**config.mk**
```make
export PLATFORM = ihp-sg13g2
export DESIGN_NAME = cdb_arbiter
export DESIGN_NICKNAME = d
export VERILOG_FILES = /design/src/rtl/cdb_arbiter.sv
export SDC_FILE = /design/constraint.sdc
export NUM_CORES = 1
export LEC_CHECK = 0
export BUFFER_PORTS_ARGS = -buffer_cell sg13g2_buf_2
export CAP_MARGIN = 20
export CELL_PAD_IN_SITES_DETAIL_PLACEMENT = 2
export CELL_PAD_IN_SITES_GLOBAL_PLACEMENT = 2
export CORE_UTILIZATION = 35
export DETAILED_ROUTE_END_ITERATION = 12
export GPL_ROUTABILITY_DRIVEN = 0
export PLACE_DENSITY = 0.81
export SYNTH_ARGS = -nofsm -noshare
export SYNTH_HDL_FRONTEND = slang
export SYNTH_SLANG_ARGS = --single-unit
```
**constraint.sdc**
```tcl
create_clock -name clk -period 1.22 [get_ports clk]
set_input_delay 0.061 -clock clk [delete_from_list [all_inputs] [get_ports clk]]
set_output_delay 0.061 -clock clk [all_outputs]
set_load 0.02 [all_outputs]
```
**src/rtl/cdb_arbiter.sv**
```systemverilog
// Common data bus arbiter: per-FU single-entry result buffers drained
// round-robin, one per cycle, into a registered CDB broadcast.
module cdb_arbiter #(
  parameter int NUM_FU     = 4,
  parameter int PREG_WIDTH = 7,
  parameter int ROB_WIDTH  = 4,
  parameter int DATA_WIDTH = 32
) (
  input  logic                         clk,
  input  logic                         reset_n,
  input  logic [NUM_FU-1:0]            i_fu_valid,
  input  logic [NUM_FU*PREG_WIDTH-1:0] i_fu_prd,
  input  logic [NUM_FU*ROB_WIDTH-1:0]  i_fu_rob_tag,
  input  logic [NUM_FU*DATA_WIDTH-1:0] i_fu_data,
  output logic [NUM_FU-1:0]            o_fu_ready,
  output logic                         o_cdb_valid,
  output logic [PREG_WIDTH-1:0]        o_cdb_prd,
  output logic [ROB_WIDTH-1:0]         o_cdb_rob_tag,
  output logic [DATA_WIDTH-1:0]        o_cdb_data,
  output logic [$clog2(NUM_FU)-1:0]    o_cdb_fu_id,
  input  logic                         branch_mispredict
);

  localparam int ID_WIDTH = $clog2(NUM_FU);

  logic [NUM_FU-1:0]     buf_valid;
  logic [PREG_WIDTH-1:0] buf_prd  [NUM_FU];
  logic [ROB_WIDTH-1:0]  buf_rob  [NUM_FU];
  logic [DATA_WIDTH-1:0] buf_data [NUM_FU];
  logic [ID_WIDTH-1:0]   rr_ptr;

  logic [NUM_FU-1:0]     grant;
  logic                  grant_any;
  logic [ID_WIDTH-1:0]   grant_id;
  logic [ID_WIDTH-1:0]   scan_idx;
  logic [NUM_FU-1:0]     take;

  // Rotating priority scan starting at rr_ptr; a flush suppresses every grant.
  always_comb begin
    grant     = '0;
    grant_any = 1'b0;
    grant_id  = '0;
    scan_idx  = '0;
    for (int j = 0; j < NUM_FU; j++) begin
      scan_idx = ID_WIDTH'((int'(rr_ptr) + j) % NUM_FU);
      if (!grant_any && buf_valid[scan_idx] && !branch_mispredict) begin
        grant[scan_idx] = 1'b1;
        grant_id        = scan_idx;
        grant_any       = 1'b1;
      end
    end
  end

  assign o_fu_ready = branch_mispredict ? '0 : (~buf_valid | grant);
  assign take       = i_fu_valid & o_fu_ready;

  always_ff @(posedge clk or negedge reset_n) begin
    if (!reset_n) begin
      buf_valid     <= '0;
      rr_ptr        <= '0;
      o_cdb_valid   <= 1'b0;
      o_cdb_prd     <= '0;
      o_cdb_rob_tag <= '0;
      o_cdb_data    <= '0;
      o_cdb_fu_id   <= '0;
      for (int i = 0; i < NUM_FU; i++) begin
        buf_prd[i]  <= '0;
        buf_rob[i]  <= '0;
        buf_data[i] <= '0;
      end
    end else if (branch_mispredict) begin
      buf_valid   <= '0;
      o_cdb_valid <= 1'b0;
    end else begin
      o_cdb_valid <= grant_any;
      if (grant_any) begin
        o_cdb_prd     <= buf_prd[grant_id];
        o_cdb_rob_tag <= buf_rob[grant_id];
        o_cdb_data    <= buf_data[grant_id];
        o_cdb_fu_id   <= grant_id;
        rr_ptr        <= ID_WIDTH'((int'(grant_id) + 1) % NUM_FU);
      end
      // A refill wins over the drain so a granted buffer can reload without a bubble.
      for (int i = 0; i < NUM_FU; i++) begin
        if (take[i]) begin
          buf_valid[i] <= 1'b1;
          buf_prd[i]   <= i_fu_prd[i*PREG_WIDTH +: PREG_WIDTH];
          buf_rob[i]   <= i_fu_rob_tag[i*ROB_WIDTH +: ROB_WIDTH];
          buf_data[i]  <= i_fu_data[i*DATA_WIDTH +: DATA_WIDTH];
        end else if (grant[i]) begin
          buf_valid[i] <= 1'b0;
        end
      end
    end
  end

endmodule

```
# Word level (Yosys, flattened, before mapping)
# Cells that the tools add are included.
op_classes:
  n_addsub: 4
  magnitude_cmp: 9
  mux: 48
  bitwise: 8
  n_reduce_logical: 24
ops:
  columns: ["op", "count"]
  rows:
  - ["$bmux 32 s2", 1]
  - ["$mux 32", 2]
  - ["$mux 4", 8]
  - ["$mux 1", 21]
  - ["$or 4x4->4", 4]
  - ["$bmux 7 s2", 1]
  - ["$mux 7", 2]
  - ["$lt 2x3->1 const B", 4]
  - ["$reduce_bool 3->1", 4]
  - ["$logic_and 1x1->1", 11]
  - ["$reduce_and 2->1", 5]
  - ["$bmux 1 s2", 4]
  - ["$bmux 4 s2", 1]
  - ["$demux 1 s2", 4]
  - ["$ge 2x1->1 const B", 4]
  - ["$mux 2", 4]
  - ["$add 2x1->2 const B", 2]
  - ["$add 2x2->2 const B", 2]
  - ["$and 4x4->4", 1]
  - ["$logic_not 1->1", 4]
  - ["$not 4->4", 1]
  - ["$ge 3x3->1 const B", 1]
  - ["$not 2->3", 1]
  - ["$not 1->1", 1]
word_totals:
  regBits: 224
  output_inout_bits: 50

# Logic depth before layout (Yosys ltp)
# Gate-level depths: netlist of run 1.
depth:
  depth_word: 21
  ltp_mapped: 11
  depth_no_buf: 6

# Least setup slack after synthesis of run 1
# OpenSTA, ideal clock, no wires.
synth_timing:
  path_kind: "reg-to-reg"
  startpoint: "register buf_valid[3]"
  endpoint: "register buf_data[33] (netlist bit)"
  setup_ps: 122
  arrival_ps: 1270
  slack_ps: -171
  stages_incl_launch_ff: 10
  synth_period_minus_slack_ps: 1391
  path_cell_list: "dfrbpq_1 buf_4 o21ai_1 nand2b_1 mux2_1 a21oi_1 and2_1 buf_8 buf_8 mux2_1"
synth_between:
  elab_chain_len: 20
synth_rtl:
  columns: ["item", "line_no", "source"]
  rows:
  - ["from (decl)", "26", "logic [NUM_FU-1:0] buf_valid;"]
  - ["from (signal assigned)", "59", "buf_valid <= '0;"]
  - ["from (signal assigned)", "72", "buf_valid <= '0;"]
  - ["from (signal, indexed assignment)", "86", "buf_valid[i] <= 1'b1;"]
  - ["$bmux 1 s2", "46", "if (!grant_any && buf_valid[scan_idx] && !branch_mispredict) begin"]
  - ["$mux 1 (not written as such)", "46", null]
  - ["$logic_and 1x1->1", "46", null]
  - ["$mux 1", "46", null]
  - ["$logic_not 1->1", "46", null]
  - ["$logic_and 1x1->1 (2 in a row)", "46", null]
  - ["$mux 1", "46", null]
  - ["$logic_not 1->1", "46", null]
  - ["[3 not listed]", null, null]
  - ["$logic_not 1->1", "46", null]
  - ["$logic_and 1x1->1 (2 in a row)", "46", null]
  - ["$mux 4 *", "46", null]
  - ["$or 4x4->4 *", "54", "assign o_fu_ready = branch_mispredict ? '0 : (~buf_valid | grant);"]
  - ["$mux 4 *", "54", null]
  - ["net o_fu_ready[2]", "15", "output logic [NUM_FU-1:0] o_fu_ready,"]
  - ["$and 4x4->4 *", "55", "assign take = i_fu_valid & o_fu_ready;"]
  - ["$reduce_and 2->1 (no source line) *", null, null]
  - ["to (signal, indexed assignment)", "89", "buf_data[i] <= i_fu_data[i*DATA_WIDTH +: DATA_WIDTH];"]
  - ["to (decl)", "29", "logic [DATA_WIDTH-1:0] buf_data [NUM_FU];"]
# Mark *: on every way through the listed nets, which the timed path passes. The rest lies on a longest branch. The select of a mux whose other input is x is not followed.
# A chain may end at the register's enable or synchronous reset.

# Worst setup path after layout of run 1
layout_timing:
  startpoint: "register buf_valid[2]"
  endpoint: "register o_cdb_data[10]"
layout_between:
  elab_chain_len: 20
layout_rtl:
  columns: ["item", "line_no", "source"]
  rows:
  - ["$bmux 1 s2", "46", null]
  - ["$mux 1 (not written as such)", "46", null]
  - ["$logic_and 1x1->1", "46", null]
  - ["$mux 1", "46", null]
  - ["$logic_not 1->1", "46", null]
  - ["$logic_and 1x1->1 (2 in a row)", "46", null]
  - ["$mux 1", "46", null]
  - ["$logic_not 1->1", "46", null]
  - ["$logic_and 1x1->1 (2 in a row)", "46", null]
  - ["$mux 1", "46", null]
  - ["$logic_not 1->1", "46", null]
  - ["$logic_and 1x1->1 (2 in a row)", "46", null]
  - ["$mux 2", "46", null]
  - ["$not 2->3 (not written as such)", "79", "o_cdb_data <= buf_data[grant_id];"]
  - ["$bmux 32 s2", "79", null]
  - ["$mux 32 (not written as such) (2 in a row)", "79", null]
  - ["to (signal assigned)", "79", null]
  - ["to (decl)", "19", "output logic [DATA_WIDTH-1:0] o_cdb_data,"]
# Several ways; a longest one is shown, not always the timed one. The select of a mux whose other input is x is not followed.

==> summary.txt, run 1 <==
STA
  • Fin crit period: 1.74 ns
  • Unrepaired setup endpoints after global routing: yes
  • Max-slew violations: 0
  • Least-Margin Pin Slew: 0.276 ns
  • Setup Viol. Count Final: between 200 and 250
  • Final Hold Fails: 0
  • Max-fanout violation count: 0
  • Max Clock Freq: approximately 570 MHz
  • Slew headroom: just under 90%
  • Final worst path period share: 143%
  • Setup WS post-layout: -0.522 ns
  • Clock skew: approximately 0.015 ns

GRT
  • Vias in the first global route: approximately 11000
  • Grt total ovfl: 0
  • Largest net degree at the start of global routing: 9
  • First-pass GRT wire length: around 93 mm
  • Total GRT Usage: about 11%
  • Initial antenna violation count: 0

Synthesis
  • Avg Cell Area, Syn: 21.5 µm²
  • Mapped Cells: a little under 900
  • Synthesized area: 19200 µm²
  • Net Count, Synth: around 1100
  • Netlist cell types: 31
  • YS warnings: 1
  • Register area share after synthesis: 57.0%
  • Synthesized flop and latch total: around 220

Die
  • Starting density of the core: a little over a third
  • Io pins: 229
  • Die width: 269 µm
  • N_taps: 0
  • Num rows: between 60 and 70
  • Die H: 269 µm
  • Die area: ~73000 µm²
  • Core area: between 50000 and 60000 µm²

Power
  • VDD IR max: around 0.022 V
  • Comb pwr share: around 30%
  • PwrDens: ~960 nW/µm²
  • Int Power: approximately 21000 µW
  • Sw Ratio: about 26%
  • Flop pwr share: 49.6%
  • Sw Pwr: roughly 7200 µW
  • Leakage: about 1.8 µW
  • Clock power frac: between 20% and 30%

Clock tree
  • H-tree levels: 2
  • Worst-Skew Late Latency: approximately 0.31 ns
  • Clock slew at the register clock pins of the worst setup and hold paths: 0.03 ns
  • Num CTS Buffers: 33
  • CTS Sinks: ~220
  • CTS Buffer Depth: 3
  • Root Driver: buf_8
  • CTS tree: built

Final layout
  • Most frequent cells in the layout: 278 x buf_2, 218 x dfrbpq_1, 176 x dlygate4sd3_1
  • Filler cells: a little under 3000
  • Diode count: 0
  • Nets: about 1700
  • Commonest non-fill, non-tap cell in the layout: buf_2
  • Layout Area Growth over Synthesis: 52.8%
  • Share of cells above drive strength 1: 33.2%
  • Non-Filler Instances: ~1500
  • Post-layout util: about 55%

Worst hold path
  • Worst hold path class: primary input to asynchronous set/reset pin

Setup path
  • Register-to-register setup slack: -0.52 ns
  • Crit path max fanout: 7
  • Critical-path cell list: buf_8 > nor2_2 > nand3_1 > and4_2 > buf_8 > buf_16 > buf_8 > o21ai_1 > a21oi_2 > or3_1
  • Critical path class: register to register
  • CP Capture Point: o_cdb_data[10]
  • CP arrival: 1.91 ns
  • Reg-to-reg startpoint: buf_valid[2]
  • Worst Path Required: about 1.4 ns
  • CP dominant cell by count: buf_8
  • Reg2reg end: o_cdb_data[10]
  • Kind of launch point of the worst setup path: register
  • Worst path slowest cell: dfrbpq_2
  • Reg2Reg Depth: 10
  • Setup crit end kind: register
  • Worst setup path start: buf_valid[2]
  • Slowest stage delay, CP: 0.24 ns

Drt
  • Avg WL per Cell: 45.8 µm
  • Residual DRC: 0
  • Final ANT Viol Nets: 0
  • DR vias/cell: 6.74
  • Routed vias: a little over 10000
  • WL final: 69.8 mm
  • Pre-Repair DR Iteration Count: 4
  • Drt initial violations: 583

Placed design
  • Detailed placement HPWL: 40.6 mm
  • Placed cells: ~1300
  • PortBufs: between 200 and 250
  • Place WS: -0.401 ns

Status
  • Failing checks: setup timing
  • Status: finished with violations

Job
  • Max-capacitance violation count: 0
[synth_stat cells, drive strengths merged]
cell type  instances  area share (%)
or2                1           0.047
and3               1           0.066
nor3               2            0.13
nand4              6            0.34
nand2b             4            0.19
nor2b              5            0.24
or3               34             2.2
a22oi             12            0.68
a21oi             75             3.6
a21o               4            0.26
and2              49             2.3
nand2              8            0.32
nand3             70             3.3
o21ai             82             3.9
nor2              24            0.94
and4               1           0.075
dfrbpq           224              57
or4                1           0.075
nor4               2            0.11
a221oi            10            0.75
mux2             175              17
buf               84             6.0
inv                8            0.23
nand3b            11            0.73
[worst min path at each step]
stage / startpoint / endpoint / slack (ns)
after global routing: reset_n / rr_ptr[0] / 0.14
after global placement: i_fu_prd[23] / buf_prd[2] / 0.25
after CTS: reset_n / buf_data[93] / 0.14
final: reset_n / rr_ptr[0] / 0.14
after floorplan: reset_n / buf_data[0] / 0.16
after detailed placement: i_fu_data[113] / buf_data[17] / 0.25
[power by group through the flow]
stage,Combinational [µW],Clock [µW],Sequential (µW)
after floorplan,3480,0,13800
after CTS,7110,5760,13800
after global routing,8760,6120,14100
final,8290,5870,14000
after detailed placement,6020,0,13900
after global placement,5830,0,13800
[registers in the layout, indices dropped and copies added, names as in the netlist]
| signal | count |
|---|---|
| buf_data | 128 |
| o_cdb_data | 32 |
| buf_prd | 28 |
| buf_rob | 16 |
| o_cdb_prd | 7 |
| buf_valid | 4 |
| o_cdb_rob_tag | 4 |
| o_cdb_fu_id | 2 |
| rr_ptr | 2 |
| o_cdb_valid | 1 |
[critical path: cells and delay by family (launching register included)]
family,cells,cell delay [ns]
buffers and inverters,4,0.37
and+or+nand+nor,4,0.70
AOI/OAI and AO/OA,2,0.29
DFF,1,0.24
[per-layer routing]
| layer | vias to the layer above | wire (µm) | GRT usage [%] |
|---|---|---|---|
| Metal1 | 4669 | - | - |
| Metal2 | 5294 | 41200 | 31.4 |
| Metal5 | - | 0 | 0 |
| Metal3 | 315 | 25700 | 15.2 |
| Metal4 | 0 | 2940 | 0.674 |
[logic make-up after synthesis]
group / share of synthesized area [%]
compound gates: 9.13
buf+inv: 6.21
mux: 16.5
flops: 57.0
simple gates: 11.1
[repair_timing]
item,in CTS,in global routing
hold buffers,176,0
gates resized for setup,123,110
pin swaps,76,76
endpoints found under the setup margin,224,225
setup buffers,23,32
endpoints found under the hold margin,176,0
[final cells by class]
cell class	instances	area, µm²	share of cell area [%]
flip-flops and latches	224	11000	37.4
repair buffers	683	9610	32.7
multi-input cells	577	7370	25.1
clock buffers	33	1390	4.72
inverters	8	43.5	0.148
[through the flow]
| stage | power [µW] | instance area (µm²) | TNS (ns) | hold WS (ns) |
|---|---|---|---|---|
| after floorplan | 17300 | 19700 | -7.89 | 0.158 |
| after global placement | 19600 | 22800 | -34.48 | 0.251 |
| after detailed placement | 19900 | 22800 | -55.56 | 0.253 |
| after CTS | 26700 | 28200 | -31.50 | 0.141 |
| after global routing | 29000 | 29400 | -78.92 | 0.137 |
| final | 28100 | 29400 | -67.33 | 0.135 |
(Power assumes the default switching activity.)
==> run 2, diff against run 1 <==
Settings changed: MAX_ROUTING_LAYER from default to Metal4.
==> summary.txt, run 2 (synthesis gave the netlist of run 1 again) <==
Drt
  • DR vias/cell: 6.78 (+0.54%)
  • Pre-Repair DR Iteration Count: 5 (+1)
  • Routed vias: 10400 (+0.81%)
  • Avg WL per Cell: 46.1 µm (+0.79%)
  • Residual DRC: 0 (unchanged)
  • Drt initial violations: 773 (+33%)
  • Final ANT Viol Nets: 0 (unchanged)
  • WL final: 70.5 mm (+1.1%)

Power
  • PwrDens: 949 nW/µm² (-0.81%)
  • Leakage: 1.83 µW (-0.40%)
  • VDD IR max: 0.0276 V (+24%)

GRT
  • Total GRT Usage: 15.7% (+4.3 points)
  • First-pass GRT wire length: 93.4 mm (+0.49%)
  • Initial antenna violation count: 0 (unchanged)
  • Vias in the first global route: 10700 (+0.47%)
  • Largest net degree at the start of global routing: 9 (unchanged)
  • Grt total ovfl: 0 (unchanged)

STA
  • Hold Slack: 0.139 ns (+0.00407 ns)
  • Slew headroom: 89.0% (about the same)
  • Unrepaired setup endpoints after global routing: yes
  • Max-slew violations: 0 (unchanged)
  • Least-Margin Pin Slew: 0.277 ns (+0.000647 ns)
  • Clock skew: 0.0141 ns (-0.000994 ns)
  • Max-fanout violation count: 0 (unchanged)
  • Fin crit period: 1.65 ns (-0.0897 ns)
  • Final worst path period share: 135% (-7.3 points)
  • Sum of negative setup slack: -66.71 ns (+0.611 ns)
  • Setup WS post-layout: -0.433 ns (+0.0897 ns)
  • Max Clock Freq: 605 MHz (+5.4%)
  • Setup Viol. Count Final: 223 (unchanged)
  • Final Hold Fails: 0 (unchanged)

Final layout
  • Layout Area Growth over Synthesis: 54.5%
  • Diode count: 0 (unchanged)
  • Most flops, register: buf_data
  • Filler cells: 2928 (-1.3%)
  • Commonest non-fill, non-tap cell in the layout: buf_2
  • Top Registers: buf_data: 128 flops, o_cdb_data: 32 flops, buf_prd: 28 flops
  • Nets: 1710 (+0.23%)
  • Most frequent cells in the layout: 281 x buf_2, 218 x dfrbpq_1, 176 x dlygate4sd3_1
  • Max reg flops: 128 (unchanged)
  • Share of cells above drive strength 1: 33.6% (+0.37 points)

Placed design
  • Detailed placement HPWL: 40.6 mm (unchanged)
  • PortBufs: 228 (unchanged)

Setup path
  • Kind of launch point of the worst setup path: register
  • Register-to-register setup slack: -0.43 ns (+0.09 ns)
  • Critical path class: register to register
  • Reg2reg end: buf_data[5]
  • Crit path max fanout: 7 (unchanged)
  • Reg-to-reg startpoint: buf_valid[2]
  • Worst path slowest cell: dfrbpq_2
  • Critical-path cell list: mux2_1 > buf_1 > nand2_2 > nand3_1 > buf_4 > a21oi_2 > nor3_2 > buf_2 > buf_8 > buf_2 > buf_8 > mux2_1
  • Setup crit end kind: register
  • Reg2Reg Depth: 12 (+2)
  • CP arrival: 1.84 ns (-0.07 ns)
  • Worst Path Required: 1.41 ns (+0.02 ns)
  • Slowest stage delay, CP: 0.25 ns (about the same)

Die
  • N_taps: 0 (unchanged)
  • Io pins: 229 (unchanged)
  • Num rows: 61 (unchanged)
  • Die width: 269 µm (unchanged)
  • Core area: 53900 µm² (unchanged)
  • Die H: 269 µm (unchanged)
  • Starting density of the core: 35.7% (unchanged)
  • Die area: 72600 µm² (unchanged)

Clock tree
  • CTS Sinks: 224 (unchanged)
  • Clock slew at the register clock pins of the worst setup and hold paths: 0.03 ns (about the same)
  • Num CTS Buffers: 33 (unchanged)
  • Root Driver: buf_8
  • H-tree levels: 2 (unchanged)
  • Worst-Skew Late Latency: 0.31 ns (about the same)
  • CTS tree: built
  • CTS Buffer Depth: 3 (unchanged)

Status
  • Status: finished with violations
  • Failing checks: setup timing

Worst hold path
  • Worst hold path class: primary input to asynchronous set/reset pin

Job
  • Max-capacitance violation count: 0 (unchanged)
[run 2: layout make-up]
cell class / instances / area [µm²] / area share, %
Sequential cell: 224 / 11000 / 37.0
Timing Repair Buffer: 687 / 9930 / 33.4
Multi-Input combinational cell: 577 / 7370 / 24.8
Clock buffer: 33 / 1390 / 4.67
Inverter: 8 / 43.5 / 0.147
[run 2: metal layers]
metal	wire, µm	share of wire [%]	vias up	GRT usage (%)
Metal1	-	-	4685	-
Metal2	41100	58	5326	31.4
Metal3	25900	37	350	15.2
Metal4	3600	5.1	0	0.680
Metal5	0	0	-	-
[run 2: worst max path at each step]
stage	from	endpoint	slack (ns)	cells past startpoint
after floorplan	buf_valid[3]	buf_data[33]	-0.08	9
after global placement	rr_ptr[0]	o_cdb_data[5]	-0.30	9
after detailed placement	rr_ptr[0]	o_cdb_data[5]	-0.40	9
after CTS	rr_ptr[0]	o_cdb_data[20]	-0.25	10
after global routing	rr_ptr[0]	buf_data[5]	-0.49	12
final	buf_valid[2]	buf_data[5]	-0.43	12
[run 2: what timing repair did]
item                                    in CTS  in global routing
endpoints found under the setup margin     224                225
gates resized for setup                    123                132
hold buffers                               176                  0
hold endpoints to repair                   176                  0
pin swaps                                   76                 75
setup buffers                               23                 36
[run 2: where the power goes]
group / total (µW) / internal [µW] / switching (µW)
sequential: 13900 / 12800 / 1130
combinational: 8380 / 4510 / 3870
clock: 5860 / 3620 / 2240
total: 28200 / 20900 / 7240
[run 2: critical path: cells and delay by family, from the launching register on]
family | cells | cell delay, ns
buffers and inverters | 6 | 0.61
multiplexers | 2 | 0.33
AND/OR/NAND/NOR | 3 | 0.26
flip-flops | 1 | 0.25
AO/OA/AOI/OAI | 1 | 0.09
[run 2: through the flow]
step / util, % / std cells / total power [µW] / cell area, µm² / setup slack [ns]
finish: 55.1 / 1529 / 28200 / 29700 / -0.433
global route: 55.1 / 1529 / 29100 / 29700 / -0.485
CTS: 52.3 / 1498 / 26700 / 28200 / -0.250
detailed placement: 42.4 / 1270 / 19900 / 22800 / -0.401
global placement: 42.4 / 1270 / 19600 / 22800 / -0.295
floorplan: - / 893 / 17300 / 19700 / -0.0848
